This design was run with a modified .lib file in place of the original IHP SG13G2 PDK's. Gate delays, capacitances and power were changed (see the excerpt below), so these are not the results of the original IHP SG13G2. The PDK's .lef, .gds and wire RC files are unchanged.

==> config.mk <==
export PLATFORM = ihp-sg13g2
export DESIGN_NAME = vend_change_dispenser_flat
export DESIGN_NICKNAME = d
export VERILOG_FILES = /design/src/rtl/vend_change_dispenser_if.sv /design/src/rtl/vend_change_dispenser.sv /design/src/flat_wrapper.sv
export SDC_FILE = /design/constraint.sdc
export NUM_CORES = 1
export LEC_CHECK = 0
export BUFFER_PORTS_ARGS = -buffer_cell sg13g2_buf_2
export CAP_MARGIN = 25
export CORE_MARGIN = 18
export CORE_UTILIZATION = 25
export DETAILED_ROUTE_END_ITERATION = 12
export LIB_FILES = /design/modified/sg13g2_stdcell_typ_1p20V_25C.lib
export PLACE_DENSITY = 0.56
export SYNTH_ARGS = -nofsm -noshare
export SYNTH_HDL_FRONTEND = slang
export SYNTH_SLANG_ARGS = --single-unit
==> constraint.sdc <==
create_clock -name clk -period 2.5 [get_ports clk]
set_input_delay 0.25 -clock clk [delete_from_list [all_inputs] [get_ports clk]]
set_output_delay 0.25 -clock clk [all_outputs]
set_load 0.005 [all_outputs]
==> src/rtl/vend_change_dispenser_if.sv <==
// Vend request/response bundle between the vending machine controller (master)
// and the change dispenser (slave).
interface vend_change_dispenser_if;
    logic       req;
    logic [1:0] item_in;
    logic [3:0] change_in;
    logic       ready;
    logic       item_drop;
    logic [1:0] item_out;
    logic       coin_valid;
    logic [3:0] coin_val;
    logic [3:0] remaining;
    logic       done;

    modport master (
        output req, item_in, change_in,
        input  ready, item_drop, item_out, coin_valid, coin_val, remaining, done
    );

    modport slave (
        input  req, item_in, change_in,
        output ready, item_drop, item_out, coin_valid, coin_val, remaining, done
    );
endinterface

==> src/rtl/vend_change_dispenser.sv <==
// Vending change dispenser: drops the requested item, then pays change greedily in 4/2/1 coins.
// Optional macro VEND_COIN_GAP_EN inserts one idle GAP cycle between consecutive coins.
module vend_change_dispenser (
    input  logic                          clk,
    input  logic                          rst,
    vend_change_dispenser_if.slave        bus
);

    localparam logic [2:0] IDLE = 3'd0;
    localparam logic [2:0] DROP = 3'd1;
    localparam logic [2:0] PAY  = 3'd2;
    localparam logic [2:0] GAP  = 3'd3;
    localparam logic [2:0] DONE = 3'd4;

    logic [2:0] state, state_nxt;
    logic [1:0] item_r;
    logic [3:0] rem_r;
    logic [3:0] coin;
    logic [3:0] rem_after;

    // Largest coin not exceeding what is still owed; zero when nothing is owed.
    always_comb begin
        coin = 4'd0;
        if (rem_r[3:2] != 2'b00)  coin = 4'd4;
        else if (rem_r[1])        coin = 4'd2;
        else if (rem_r[0])        coin = 4'd1;
    end

    assign rem_after = rem_r - coin;

    always_comb begin
        state_nxt = state;
        case (state)
            IDLE: begin
                if (bus.req) begin
                    if (bus.item_in != 2'd0)        state_nxt = DROP;
                    else if (bus.change_in != 4'd0) state_nxt = PAY;
                    else                            state_nxt = DONE;
                end
            end
            DROP: state_nxt = (rem_r != 4'd0) ? PAY : DONE;
            PAY: begin
                if (rem_after == 4'd0) state_nxt = DONE;
                else begin
`ifdef VEND_COIN_GAP_EN
                    state_nxt = GAP;
`else
                    state_nxt = PAY;
`endif
                end
            end
            GAP:     state_nxt = PAY;
            DONE:    state_nxt = IDLE;
            default: state_nxt = IDLE;
        endcase
    end

    always_ff @(posedge clk or posedge rst) begin
        if (rst) begin
            state  <= IDLE;
            item_r <= 2'd0;
            rem_r  <= 4'd0;
        end else begin
            state <= state_nxt;
            case (state)
                IDLE: begin
                    if (bus.req) begin
                        item_r <= bus.item_in;
                        rem_r  <= bus.change_in;
                    end
                end
                PAY:     rem_r  <= rem_after;
                DONE:    item_r <= 2'd0;
                default: ;
            endcase
        end
    end

    // Outputs decode straight from state so reset clears them asynchronously.
    assign bus.ready      = (state == IDLE);
    assign bus.item_drop  = (state == DROP);
    assign bus.item_out   = (state == DROP) ? item_r : 2'd0;
    assign bus.coin_valid = (state == PAY);
    assign bus.coin_val   = (state == PAY) ? coin : 4'd0;
    assign bus.remaining  = rem_r;
    assign bus.done       = (state == DONE);

endmodule

==> src/flat_wrapper.sv <==
// flat-port wrapper written by rule: the top's interface ports become plain ports
module vend_change_dispenser_flat 
  (clk, rst, bus_req, bus_item_in, bus_change_in, bus_ready, bus_item_drop, bus_item_out, bus_coin_valid, bus_coin_val, bus_remaining, bus_done);
  vend_change_dispenser_if bus_i ();
  input  logic clk;
  input  logic rst;
  input wire logic [$bits(bus_i.req)-1:0] bus_req;
  input wire logic [$bits(bus_i.item_in)-1:0] bus_item_in;
  input wire logic [$bits(bus_i.change_in)-1:0] bus_change_in;
  output wire logic [$bits(bus_i.ready)-1:0] bus_ready;
  output wire logic [$bits(bus_i.item_drop)-1:0] bus_item_drop;
  output wire logic [$bits(bus_i.item_out)-1:0] bus_item_out;
  output wire logic [$bits(bus_i.coin_valid)-1:0] bus_coin_valid;
  output wire logic [$bits(bus_i.coin_val)-1:0] bus_coin_val;
  output wire logic [$bits(bus_i.remaining)-1:0] bus_remaining;
  output wire logic [$bits(bus_i.done)-1:0] bus_done;
  assign bus_i.req = bus_req;
  assign bus_i.item_in = bus_item_in;
  assign bus_i.change_in = bus_change_in;
  assign bus_ready = bus_i.ready;
  assign bus_item_drop = bus_i.item_drop;
  assign bus_item_out = bus_i.item_out;
  assign bus_coin_valid = bus_i.coin_valid;
  assign bus_coin_val = bus_i.coin_val;
  assign bus_remaining = bus_i.remaining;
  assign bus_done = bus_i.done;
  vend_change_dispenser u_core (.clk(clk), .rst(rst), .bus(bus_i));
endmodule
==> ihp-sg13g2_excerpts/config.mk <==
# Some lines of ihp-sg13g2/config.mk
# The design's config.mk overrides what is set with ?=.
export DONT_USE_CELLS += \
sg13g2_lgcp_1 \
sg13g2_sighold \
sg13g2_slgcp_1 \
sg13g2_dfrbp_2
export CORE_MARGIN ?= 17.5
export PLACE_DENSITY ?= 0.65
export MIN_ROUTING_LAYER    ?= Metal2
export MAX_ROUTING_LAYER    ?= Metal5
==> ihp-sg13g2_excerpts/tech.lef <==
# Some lines of ihp-sg13g2/lef/sg13g2_tech.lef
LAYER Metal1
  TYPE ROUTING ;
  DIRECTION HORIZONTAL ;
  PITCH 0.42 ;
  WIDTH 0.16 ;
END Metal1
LAYER Metal2
  TYPE ROUTING ;
  DIRECTION VERTICAL ;
  PITCH 0.48 ;
  WIDTH 0.20 ;
END Metal2
LAYER Metal3
  TYPE ROUTING ;
  DIRECTION HORIZONTAL ;
  PITCH 0.42 ;
  WIDTH 0.20 ;
END Metal3
LAYER Metal4
  TYPE ROUTING ;
  DIRECTION VERTICAL ;
  PITCH 0.48 ;
  WIDTH 0.20 ;
END Metal4
LAYER Metal5
  TYPE ROUTING ;
  DIRECTION HORIZONTAL ;
  PITCH 0.42 ;
  WIDTH 0.20 ;
END Metal5
# Some lines of ihp-sg13g2/lef/sg13g2_stdcell.lef
SITE CoreSite
  CLASS CORE ;
  SIZE 0.48 BY 3.78 ;
END CoreSite
==> ihp-sg13g2_excerpts/setRC.tcl <==
# Some lines of ihp-sg13g2/setRC.tcl
# Resistance in kohm and capacitance in pF, per um of wire. Final timing uses extracted values instead.
set_layer_rc -layer Metal2 -resistance 2.53519E-03 -capacitance 1.69121E-04
set_layer_rc -layer Metal3 -resistance 1.54329E-03 -capacitance 1.82832E-04
set_layer_rc -layer Metal4 -resistance 6.31424E-04 -capacitance 1.66454E-04
set_layer_rc -layer Metal5 -resistance 6.84051E-04 -capacitance 8.57431E-05
set_wire_rc -signal -resistance 2.07259E-03 -capacitance 1.73072E-04
set_wire_rc -clock -resistance 2.48603E-03 -capacitance 1.44812E-04
==> ihp-sg13g2_excerpts/modified/cells.lib <==
/* Modified .lib (not the original IHP SG13G2 values) */
/* Excerpt of the modified library that the flow read. It holds, for a selection of cell families,
   the type with the most instances after synthesis of the first run. Some cells of the worst setup
   path after layout of the first run are included. Some of that path's arcs have their delay table,
   with only the index points near the path's slews and loads. Further tables are examples, with
   their first few index points only. Other cells, attributes and tables are omitted. */
/* /design/modified/sg13g2_stdcell_typ_1p20V_25C.lib (modified) */
library (sg13g2_stdcell_typ_1p20V_25C) {
  delay_model : table_lookup;
  capacitive_load_unit (1,pf);
  leakage_power_unit : "1pW";
  time_unit : "1ns";
  voltage_unit : "1V";
  input_threshold_pct_fall : 50;
  input_threshold_pct_rise : 50;
  nom_voltage : 1.2;
  output_threshold_pct_fall : 50;
  output_threshold_pct_rise : 50;
  slew_lower_threshold_pct_fall : 20;
  slew_lower_threshold_pct_rise : 20;
  slew_upper_threshold_pct_fall : 80;
  slew_upper_threshold_pct_rise : 80;
  power_lut_template (POWER_7x7ds1) {
    variable_1 : input_transition_time;
    variable_2 : total_output_net_capacitance;
  }
  lu_table_template (TIMING_DELAY_7x7ds1) {
    variable_1 : input_net_transition;
    variable_2 : total_output_net_capacitance;
  }
  power_lut_template (passive_POWER_7x1ds1) {
    variable_1 : input_transition_time;
  }
  cell (sg13g2_a22oi_1) {
    area : 10.8486;
    cell_leakage_power : 111.092;
    pin (Y) {
      direction : "output";
      function : "!((A1*A2)+(B1*B2))";
      timing () {
        related_pin : "A1";
        timing_sense : negative_unate;
        timing_type : combinational;
        cell_rise (TIMING_DELAY_7x7ds1) {
          index_1 ("0.0186, 0.0966");
          index_2 ("0.001, 0.0234, 0.039");
          values ( \
            "0.0584013, 0.200394, 0.2978", \
            "0.0885902, 0.236364, 0.334174" \
          );
        }
      }
      internal_power () {
        related_pin : "B2";
        rise_power (POWER_7x7ds1) {
          index_1 ("0.0186, 0.0966, 0.174");
          index_2 ("0.001, 0.0234, 0.039");
          values ( \
            "0.00247893, 0.00271301, 0.00270171", \
            "0.00222526, 0.0024964, 0.00255428", \
            "0.00227546, 0.00247781, 0.00246963" \
          );
        }
      }
    }
    pin (A1) {
      direction : "input";
      capacitance : 0.0026691;
    }
    pin (A2) {
      direction : "input";
      capacitance : 0.00266229;
    }
    pin (B1) {
      direction : "input";
      capacitance : 0.00261257;
    }
    pin (B2) {
      direction : "input";
      capacitance : 0.00259324;
    }
  }
  cell (sg13g2_and2_1) {
    area : 9.072;
    cell_leakage_power : 79.8138;
    pin (X) {
      direction : "output";
      function : "(A*B)";
    }
    pin (A) {
      direction : "input";
      capacitance : 0.00305107;
    }
    pin (B) {
      direction : "input";
      capacitance : 0.00304334;
    }
  }
  cell (sg13g2_and3_1) {
    area : 12.7008;
    pin (X) {
      direction : "output";
      function : "(A*B*C)";
      timing () {
        related_pin : "C";
        timing_sense : positive_unate;
        timing_type : combinational;
        cell_rise (TIMING_DELAY_7x7ds1) {
          index_1 ("0.0186, 0.0966, 0.174");
          index_2 ("0.001, 0.0234");
          values ( \
            "0.0823728, 0.142659", \
            "0.1056, 0.166409", \
            "0.122223, 0.184198" \
          );
        }
      }
    }
    pin (A) {
      direction : "input";
      capacitance : 0.00304286;
    }
    pin (B) {
      direction : "input";
      capacitance : 0.00301729;
    }
    pin (C) {
      direction : "input";
      capacitance : 0.00302698;
    }
  }
  cell (sg13g2_buf_2) {
    area : 9.072;
    pin (X) {
      direction : "output";
      function : "A";
      timing () {
        related_pin : "A";
        timing_sense : positive_unate;
        timing_type : combinational;
        cell_rise (TIMING_DELAY_7x7ds1) {
          index_1 ("0.0186, 0.0966");
          index_2 ("0.001, 0.0468");
          values ( \
            "0.0532649, 0.119892", \
            "0.088833, 0.156487" \
          );
        }
      }
    }
    pin (A) {
      direction : "input";
      capacitance : 0.00298596;
    }
  }
  cell (sg13g2_buf_4) {
    area : 14.5152;
    cell_leakage_power : 377.836;
    pin (X) {
      direction : "output";
      function : "A";
    }
    pin (A) {
      direction : "input";
      capacitance : 0.00422045;
    }
  }
  cell (sg13g2_dfrbpq_1) {
    area : 48.9888;
    cell_leakage_power : 326.73;
    pin (Q) {
      direction : "output";
      function : "IQ";
      timing () {
        related_pin : "CLK";
        timing_sense : non_unate;
        timing_type : rising_edge;
        cell_fall (TIMING_DELAY_7x7ds1) {
          index_1 ("0.0186, 0.0966");
          index_2 ("0.0234, 0.039");
          values ( \
            "0.263489, 0.307101", \
            "0.311035, 0.35482" \
          );
        }
      }
    }
    pin (CLK) {
      direction : "input";
      capacitance : 0.00249271;
      internal_power () {
        rise_power (passive_POWER_7x1ds1) {
          index_1 ("0.0186, 0.0966");
          values ( \
            "0.0138085, 0.0133256" \
          );
        }
      }
    }
    pin (D) {
      direction : "input";
      capacitance : 0.00127766;
    }
    pin (RESET_B) {
      direction : "input";
      capacitance : 0.00457799;
    }
    ff (IQ,IQN) {
      clear : "RESET_B'";
      clocked_on : "CLK";
      next_state : "D";
    }
  }
  cell (sg13g2_inv_1) {
    area : 5.4432;
    cell_leakage_power : 47.8824;
    pin (Y) {
      direction : "output";
      function : "!(A)";
      timing () {
        related_pin : "A";
        timing_sense : negative_unate;
        timing_type : combinational;
        cell_rise (TIMING_DELAY_7x7ds1) {
          index_1 ("0.0186, 0.0966");
          index_2 ("0.001, 0.0234");
          values ( \
            "0.0154235, 0.0636727", \
            "0.0298751, 0.0955342" \
          );
        }
      }
    }
    pin (A) {
      direction : "input";
      capacitance : 0.00232263;
    }
  }
  cell (sg13g2_nand2b_1) {
    area : 9.072;
    cell_leakage_power : 104.181;
    pin (Y) {
      direction : "output";
      function : "!(!A_N*B)";
      timing () {
        related_pin : "A_N";
        timing_sense : positive_unate;
        timing_type : combinational;
        cell_rise (TIMING_DELAY_7x7ds1) {
          index_1 ("0.0186, 0.0966");
          index_2 ("0.001, 0.0234");
          values ( \
            "0.0520899, 0.117563", \
            "0.0854411, 0.151485" \
          );
        }
      }
    }
    pin (A_N) {
      direction : "input";
      capacitance : 0.00208523;
    }
    pin (B) {
      direction : "input";
      capacitance : 0.00281359;
    }
  }
  cell (sg13g2_nor2_1) {
    area : 7.2576;
    cell_leakage_power : 86.2404;
    pin (Y) {
      direction : "output";
      function : "!(A+B)";
      timing () {
        related_pin : "B";
        timing_sense : negative_unate;
        timing_type : combinational;
        cell_rise (TIMING_DELAY_7x7ds1) {
          index_1 ("0.0966, 0.174");
          index_2 ("0.001, 0.0234, 0.039");
          values ( \
            "0.0466546, 0.16255, 0.234705", \
            "0.0565394, 0.189159, 0.262343" \
          );
        }
      }
    }
    pin (A) {
      direction : "input";
      capacitance : 0.00258458;
    }
    pin (B) {
      direction : "input";
      capacitance : 0.0024812;
    }
  }
  cell (sg13g2_o21ai_1) {
    area : 9.072;
    cell_leakage_power : 110.177;
    pin (Y) {
      direction : "output";
      function : "!((A1+A2)*B1)";
      timing () {
        related_pin : "A1";
        timing_sense : negative_unate;
        timing_type : combinational;
        cell_rise (TIMING_DELAY_7x7ds1) {
          index_1 ("0.0186, 0.0966");
          index_2 ("0.001, 0.0234");
          values ( \
            "0.0748625, 0.250462", \
            "0.10679, 0.286756" \
          );
        }
      }
      internal_power () {
        related_pin : "B1";
        rise_power (POWER_7x7ds1) {
          index_1 ("0.0186, 0.0966, 0.174");
          index_2 ("0.001, 0.0234, 0.039");
          values ( \
            "0.00214041, 0.00278949, 0.00277986", \
            "0.00194658, 0.00249118, 0.00254044", \
            "0.00213398, 0.00230836, 0.00248069" \
          );
        }
      }
    }
    pin (A1) {
      direction : "input";
      capacitance : 0.00289953;
    }
    pin (A2) {
      direction : "input";
      capacitance : 0.00287292;
    }
    pin (B1) {
      direction : "input";
      capacitance : 0.00276028;
    }
  }
  cell (sg13g2_or2_1) {
    area : 9.072;
    cell_leakage_power : 65.4901;
    pin (X) {
      direction : "output";
      function : "(A+B)";
      timing () {
        related_pin : "A";
        timing_sense : positive_unate;
        timing_type : combinational;
        cell_fall (TIMING_DELAY_7x7ds1) {
          index_1 ("0.0186, 0.0966, 0.174");
          index_2 ("0.001, 0.0234, 0.039");
          values ( \
            "0.116838, 0.198294, 0.243689", \
            "0.153831, 0.236323, 0.281759", \
            "0.17967, 0.264282, 0.310067" \
          );
        }
      }
    }
    pin (A) {
      direction : "input";
      capacitance : 0.00271563;
    }
    pin (B) {
      direction : "input";
      capacitance : 0.00252683;
    }
  }
  cell (sg13g2_tielo) {
    area : 7.2576;
    cell_leakage_power : 61.3189;
    pin (L_LO) {
      direction : "output";
      function : "0";
    }
  }
}
(results with the modified .lib)
The excerpt's cells in the synthesized netlist of the first run
{"cell_type": "o21ai_1", "n": 13, "total_area_um2": 117.9}
{"cell_type": "dfrbpq_1", "n": 9, "total_area_um2": 440.9}
{"cell_type": "nor2_1", "n": 9, "total_area_um2": 65.3}
{"cell_type": "a22oi_1", "n": 8, "total_area_um2": 86.8}
{"cell_type": "and2_1", "n": 5, "total_area_um2": 45.4}
{"cell_type": "inv_1", "n": 4, "total_area_um2": 21.8}
{"cell_type": "buf_4", "n": 2, "total_area_um2": 29.0}
{"cell_type": "and3_1", "n": 2, "total_area_um2": 25.4}
{"cell_type": "nand2b_1", "n": 2, "total_area_um2": 18.1}
{"cell_type": "or2_1", "n": 1, "total_area_um2": 9.1}
{"cell_type": "tielo", "n": 1, "total_area_um2": 7.3}
{"cell_type": "other types (10)", "n": 15, "total_area_um2": 145.2}
{"cell_type": "total", "n": 71, "total_area_um2": 1012.1}

Cell delays on the worst setup path of the routed design of the first run
Extracted parasitics: loads include the wires, and delays are computed at the effective capacitance, not at the whole load.
{"block": "layout_launch", "path_type": "register -> output", "launch_clk_at_ns": 0.1521}
{"cell_type": "dfrbpq_1", "pins": "CLK->Q", "edges": "rise->fall", "wire_delay_in_ns": 0.0000, "input_slew_ns": 0.0539, "fanout": 7, "output_load_pF": 0.0270, "arc_delay_ns": 0.2950}
{"cell_type": "or2_1", "pins": "A->X", "edges": "fall->fall", "wire_delay_in_ns": 0.0002, "input_slew_ns": 0.1114, "fanout": 8, "output_load_pF": 0.0340, "arc_delay_ns": 0.2724}
{"cell_type": "nor2_1", "pins": "B->Y", "edges": "fall->rise", "wire_delay_in_ns": 0.0005, "input_slew_ns": 0.1471, "fanout": 4, "output_load_pF": 0.0171, "arc_delay_ns": 0.1439}
{"cell_type": "and3_1", "pins": "C->X", "edges": "rise->rise", "wire_delay_in_ns": 0.0002, "input_slew_ns": 0.1363, "fanout": 1, "output_load_pF": 0.0041, "arc_delay_ns": 0.1227}
{"cell_type": "buf_2", "pins": "A->X", "edges": "rise->rise", "wire_delay_in_ns": 0.0000, "input_slew_ns": 0.0312, "fanout": 1, "output_load_pF": 0.0083, "arc_delay_ns": 0.0696}
{"block": "layout_path_end", "t_arrival_ns": 1.0567, "required_ns": 2.2500, "path_slack_ns": 1.1933}

(results with the modified .lib)
==> insert_results.sql, run 1 <==
INSERT INTO impl_metrics (metric_group, metric, value, unit) VALUES
('status', 'outcome', 'complete, no violations', ''),
('clock_tree', 'postCtsResizedCells', '0', ''),
('yosys', 'synthDistinctLibCells', '21', ''),
('setup_path', 'r2r_start', 'u_core.state[2]', ''),
('drt', 'route.metal4.wl', '21', 'µm'),
('worst_hold_path', 'min_to', 'u_core.state[2]', ''),
('clock_tree', 'postCtsSetupBuffers', '0', ''),
('worst_hold_path', 'worstHoldStart', 'bus_req', ''),
('yosys', 'synth.net_count', '80', ''),
('final_layout', 'drive_above_1_share', '27.1', '%'),
('power_and_ir_drop', 'p_total', '0.736', 'mW'),
('yosys', 'synth.cell_area', '1010', 'µm²'),
('sta', 'period_needed', '1310', 'ps'),
('final_layout', 'nets', '106', ''),
('setup_path', 'timing.critical_path.to_type', 'output pin', ''),
('global_route', 'globalRouteOverflowTotal', '0', ''),
('clock_tree', 'cts_h_tree_depth', '1', ''),
('setup_path', 'timing_worst_setup_path_type', 'reg -> out', ''),
('global_route', 'antenna_found_initial', '0', ''),
('drt', 'wirelength_metal2', '1080', 'µm'),
('setup_path', 'worst_r2r_endpoint', 'u_core.state[1]', ''),
('yosys', 'postSynth.topFlopCell', 'dfrbpq_1', ''),
('power_and_ir_drop', 'leakage', '174', 'nW'),
('setup_path', 'cp_data_arrival_time', '1060', 'ps'),
('power_and_ir_drop', 'power_density', '602', 'nW/µm²'),
('sta', 'totalNegativeSetupSlack', '0', 'ps'),
('global_route', 'vias_in_the_first_global_route', '629', ''),
('final_layout', 'layoutNonFillerInstCount', '96', ''),
('drt', 'via_count', '596', ''),
('drt', 'wire_per_inst', '24.7', 'µm'),
('floorplan', 'floorplan.initialDensity', '26.4', '%'),
('placed_design', 'dp.cells', '92', ''),
('yosys', 'synth.ff_latch_count', '9', ''),
('drt', 'route.detailed.drc', '0', ''),
('sta', 'fanout_violations', '0', ''),
('yosys', 'synth_sequential_area_ratio', '43.6', '%'),
('worst_hold_path', 'hold_path_class', 'in -> reg', ''),
('clock_tree', 'root_buffer_cell', 'buf_2', ''),
('drt', 'routed-wl-metal3', '1270', 'µm'),
('yosys', 'syn-instance-count', '71', ''),
('yosys', 'ys_warn_count', '1', ''),
('drt', 'viasPerCell', '6.21', ''),
('sta', 'fin_crit_sh', '52.3', '%'),
('sta', 'finalHoldWorstSlack', '319', 'ps'),
('drt', 'drt_first_pass_iters', '2', ''),
('yosys', 'syn_avg_cell_area', '14.3', 'µm²'),
('floorplan', 'dieHeight', '99.6', 'µm'),
('clock_tree', 'cts-hold-fix-buffers', '0', ''),
('sta', 'report.final.setup_viol', '0', ''),
('floorplan', 'tapcell.inserted', '0', ''),
('global_route', 'grt_start_max_net_pins', '9', ''),
('sta', 'grt_setup_unrepaired', 'no', ''),
('worst_hold_path', 'hold_path_depth', '3', ''),
('setup_path', 'cp_max_fo', '8', ''),
('drt', 'drt_first_iter_violations', '67', ''),
('final_layout', 'antenna_diode_count', '0', ''),
('setup_path', 'worstRegToRegCells', '4', ''),
('sta', 'worst_slew_pin_slew', '276', 'ps'),
('floorplan', 'die_area', '9930', 'µm²'),
('global_route', 'grt.total_usage', '3.76', '%'),
('final_layout', 'finish.utilization', '31.9', '%'),
('placed_design', 'globalplace.congestion', '0.509', ''),
('final_layout', 'most-common-layout-cells', 'buf_2, o21ai_1, nor2_1, dfrbpq_1, a22oi_1', ''),
('sta', 'hold_viol_final', '0', ''),
('job', 'timing.max_cap.violations', '0', ''),
('drt', 'postRouteWirelength', '2370', 'µm'),
('setup_path', 'worst_setup_path_start_kind', 'register', ''),
('sta', 'slew_headroom', '89.0', '%'),
('final_layout', 'final_common_cell', 'buf_2', ''),
('floorplan', 'placeableCoreArea', '3830', 'µm²'),
('clock_tree', 'clk_path_buf_depth', '2', '');
==> cells by family after synthesis <==
group	after synthesis	synth area share [%]
other cells	1	0.717
simple gates	32	28.9
buf+inv	7	5.74
flops	9	43.6
compound gates	22	21.1
==> layer usage <==
layer / track usage [%] / part of all wire (%) / up-vias
Metal1: - / - / 309
Metal3: 6.64 / 54 / 8
Metal5: 0 / 0 / -
Metal4: 0 / 0.88 / 0
Metal2: 8.59 / 45 / 279
==> area by class of cell <==
type	instances	area (µm²)
fillers	270	2610
flip-flops and latches	9	441
multi-input cells	54	506
tie cells	1	7.26
inverters	4	21.8
repair buffers	24	212
clock buffers	4	34.5
==> cell usage after synthesis (2+ instances only) <==
cell type,number,area share (%)
inv_1,4,2.2
nor3_1,3,2.7
and3_1,2,2.5
o21ai_1,13,12
nand3_1,2,1.8
nand2b_1,2,1.8
a22oi_1,8,8.6
nor4_1,2,2.2
and2_1,5,4.5
nor2_1,9,6.5
nor2_2,2,2.2
dfrbpq_1,9,44
buf_4,2,2.9
==> per-stage QoR <==
stage	instance area [µm²]	setup WS (ps)
5_1_grt	1220	1070
3_3_place_gp	1190	1400
3_5_place_dp	1190	1380
6_report	1220	1190
2_1_floorplan	1010	1550
4_1_cts	1220	1190
==> worst max-delay path, stage by stage, from the launching register on <==
cell and delay [ps]:
dfrbpq_1 300, or2_1 270, nor2_1 140, and3_1 120, buf_2 70
==> registers in the layout (all words and copies together), names as in the netlist <==
register and count:
u_core.bus.remaining 4, u_core.state 3, u_core.item_r 2
==> worst max path at each step <==
stage / from / endpoint / cells after the start / slack, ps
after floorplan: u_core.state[2] / bus_coin_val[0] / 4 / 1550
after global placement: u_core.state[2] / bus_coin_val[0] / 4 / 1400
after detailed placement: u_core.state[2] / bus_coin_val[0] / 4 / 1380
after CTS: u_core.state[2] / bus_coin_val[0] / 4 / 1190
after global routing: u_core.state[2] / bus_coin_val[1] / 4 / 1070
final: u_core.state[2] / bus_coin_val[1] / 4 / 1190
==> power by group <==
group / internal, mW / switching, mW
logic: 0.130 / 0.141
registers: 0.360 / 0.0482
clock network: 0.0255 / 0.0317
total: 0.515 / 0.221
Note: power is estimated with default switching activity, not from simulation.
==> run 2, diff against run 1 <==
==> constraint.sdc (replaced) <==
create_clock -name clk -period 1.29 [get_ports clk]
set_input_delay 0.129 -clock clk [delete_from_list [all_inputs] [get_ports clk]]
set_output_delay 0.129 -clock clk [all_outputs]
set_load 0.005 [all_outputs]
(results with the modified .lib)
==> insert_results.sql, run 2 (synthesized netlist as in run 1, its figures left out) <==
INSERT INTO impl_metrics (metric_group, metric, value, unit) VALUES
('final_layout', 'filler_instances', '273', ''),
('placed_design', 'globalplace.congestion', '0.509', ''),
('global_route', 'vias_in_the_first_global_route', '593', ''),
('clock_tree', 'cts-buffers-inserted', '3', ''),
('worst_hold_path', 'hold_path_depth', '3', ''),
('power_and_ir_drop', 'power_density', '1170', 'nW/µm²'),
('final_layout', 'number_of_flip_flops_under_the_largest_register_name', '4', ''),
('placed_design', 'dpl.hpwl', '1970', 'µm'),
('setup_path', 'cp_slowest_cell', 'dfrbpq_1', ''),
('clock_tree', 'root_buffer_cell', 'buf_2', ''),
('clock_tree', 'numClockSinks', '9', ''),
('drt', 'route.antenna.remaining_nets', '0', ''),
('setup_path', 'cp_data_arrival_time', '1070', 'ps'),
('drt', 'viasPerCell', '6.10', ''),
('floorplan', 'tapcell.inserted', '0', ''),
('final_layout', 'final_common_cell', 'buf_2', ''),
('floorplan', 'num_io_pins', '23', ''),
('drt', 'via_count', '586', ''),
('setup_path', 'r2r_start', 'u_core.state[2]', ''),
('floorplan', 'dieHeight', '99.6', 'µm'),
('sta', 'fanout_violations', '0', ''),
('worst_hold_path', 'min_to', 'u_core.state[1]', ''),
('final_layout', 'final_cell_area', '1220', 'µm²'),
('worst_hold_path', 'worstHoldStart', 'bus_req', ''),
('power_and_ir_drop', 'p_total', '1.43', 'mW'),
('clock_tree', 'postCtsSetupBuffers', '0', ''),
('clock_tree', 'cts_tree', 'done', ''),
('drt', 'drt_first_pass_iters', '4', ''),
('status', 'outcome', 'complete, no violations', ''),
('placed_design', 'port-buffer-count', '21', ''),
('sta', 'totalNegativeSetupSlack', '0', 'ps'),
('setup_path', 'worstPathCellList', 'or2_1 -> nor2_1 -> and3_1 -> buf_2', ''),
('clock_tree', 'cts-hold-fix-buffers', '0', ''),
('drt', 'route.detailed.drc', '0', ''),
('floorplan', 'fp-row-count', '16', ''),
('setup_path', 'setup.reg_to_reg.worst_slack', '250', 'ps'),
('power_and_ir_drop', 'vdd_ir_drop_max', '3450', 'µV'),
('drt', 'wire_per_inst', '25.2', 'µm'),
('floorplan', 'floorplan.initialDensity', '26.4', '%'),
('setup_path', 'slowest_stage_delay_cp', '300', 'ps'),
('final_layout', 'drive_above_1_share', '27.1', '%'),
('floorplan', 'placeableCoreArea', '3830', 'µm²'),
('sta', 'final-max-slew-violation-count', '0', ''),
('setup_path', 'worst_r2r_endpoint', 'u_core.bus.remaining[2]', ''),
('setup_path', 'cp_max_fo', '8', ''),
('setup_path', 'critPathTopFamily', 'simple AND/OR/NAND/NOR gates', ''),
('job', 'timing.max_cap.violations', '0', ''),
('global_route', 'grt_start_max_net_pins', '9', ''),
('clock_tree', 'cts_h_tree_depth', '1', ''),
('sta', 'period_needed', '1200', 'ps'),
('clock_tree', 'clk_path_buf_depth', '2', ''),
('floorplan', 'horizontal_die_dimension', '99.6', 'µm'),
('drt', 'postRouteWirelength', '2420', 'µm'),
('final_layout', 'nets', '106', ''),
('global_route', 'antenna_found_initial', '0', ''),
('final_layout', 'syn_to_final_growth', '20.8', '%'),
('setup_path', 'timing.critical_path.buf_inv', '1', ''),
('sta', 'report.final.setup_viol', '0', ''),
('drt', 'drt_first_iter_violations', '70', ''),
('power_and_ir_drop', 'leakage', '172', 'nW'),
('clock_tree', 'cts.reportedPaths.clkPinSlew', '50', 'ps'),
('global_route', 'grt.total_usage', '3.59', '%'),
('global_route', 'first_pass_grt_wire_length', '3720', 'µm'),
('worst_hold_path', 'hold_path_class', 'in -> reg', ''),
('placed_design', 'postPlaceCellArea', '1190', 'µm²'),
('sta', 'fin_crit_sh', '92.8', '%'),
('setup_path', 'worstSetupStartpoint', 'u_core.state[2]', ''),
('final_layout', 'antenna_diode_count', '0', ''),
('setup_path', 'timing_worst_setup_path_type', 'reg -> out', ''),
('setup_path', 'timing.critical_path.to_type', 'output pin', ''),
('final_layout', 'finish.utilization', '31.9', '%'),
('floorplan', 'die_area', '9930', 'µm²'),
('clock_tree', 'clk_latency', '150', 'ps'),
('setup_path', 'worstRegToRegCells', '4', ''),
('clock_tree', 'postCtsResizedCells', '0', ''),
('final_layout', 'most-common-layout-cells', 'buf_2, o21ai_1, nor2_1, dfrbpq_1, a22oi_1', ''),
('sta', 'worst_slew_pin_slew', '258', 'ps'),
('sta', 'slew_headroom', '89.7', '%'),
('setup_path', 'worst_setup_path_start_kind', 'register', ''),
('global_route', 'globalRouteOverflowTotal', '0', ''),
('sta', 'hold_viol_final', '0', ''),
('sta', 'grt_setup_unrepaired', 'no', ''),
('setup_path', 'cp_data_required_time', '1160', 'ps'),
('sta', 'max_clock_freq', '835', 'MHz'),
('sta', 'finClkSkew', '3.69', 'ps');
==> run 2: cell counts in the layout (fill, tap and decap cells not counted) <==
Identical to the previous run, type by type.
==> run 2: worst register-to-register path, delay by kind of cell, from the launching register on <==
family	cells	stage delay, ps
AOI/OAI and AO/OA	2	160
DFF	1	300
and+or+nand+nor	2	430
==> run 2: how the worst max path moves through the flow <==
| stage | endpoint | cells past startpoint |
|---|---|---|
| after floorplan | u_core.bus.remaining[2] | 5 |
| after global placement | u_core.bus.remaining[0] | 4 |
| after detailed placement | u_core.bus.remaining[2] | 4 |
| after CTS | bus_coin_val[0] | 4 |
| after global routing | bus_coin_val[0] | 4 |
| final | bus_coin_val[1] | 4 |
==> run 2: layout make-up <==
| type | instances | area, µm² | share of cell area [%] |
|---|---|---|---|
| inverter | 4 | 21.8 | 1.78 |
| clock buffer | 4 | 34.5 | 2.82 |
| tie | 1 | 7.26 | 0.593 |
| timing repair buffer | 24 | 212 | 17.4 |
| multi-input combinational | 54 | 506 | 41.4 |
| sequential | 9 | 441 | 36.1 |
==> run 2: metal layers <==
metal / GRT usage (%) / wire [µm]
Metal4: 0 / 34
Metal2: 8.28 / 1120
Metal3: 6.30 / 1260
Metal5: 0 / 0
==> run 2: per-stage QoR <==
| step | setup WS (ps) | instances | hold slack [ps] |
|---|---|---|---|
| 6_report | 92.2 | 96 | 180 |
| 5_1_grt | 0.676 | 96 | 191 |
| 4_1_cts | 93.1 | 96 | 178 |
| 3_5_place_dp | 272 | 92 | 349 |
| 3_3_place_gp | 295 | 92 | 336 |
| 2_1_floorplan | 420 | 71 | 251 |
==> run 2: where the power goes <==
part | switching (mW) | internal (mW) | total, mW
Clock | 0.0600 | 0.0493 | 0.109
Combinational | 0.271 | 0.252 | 0.523
Sequential | 0.0990 | 0.697 | 0.796
Total | 0.430 | 0.998 | 1.43
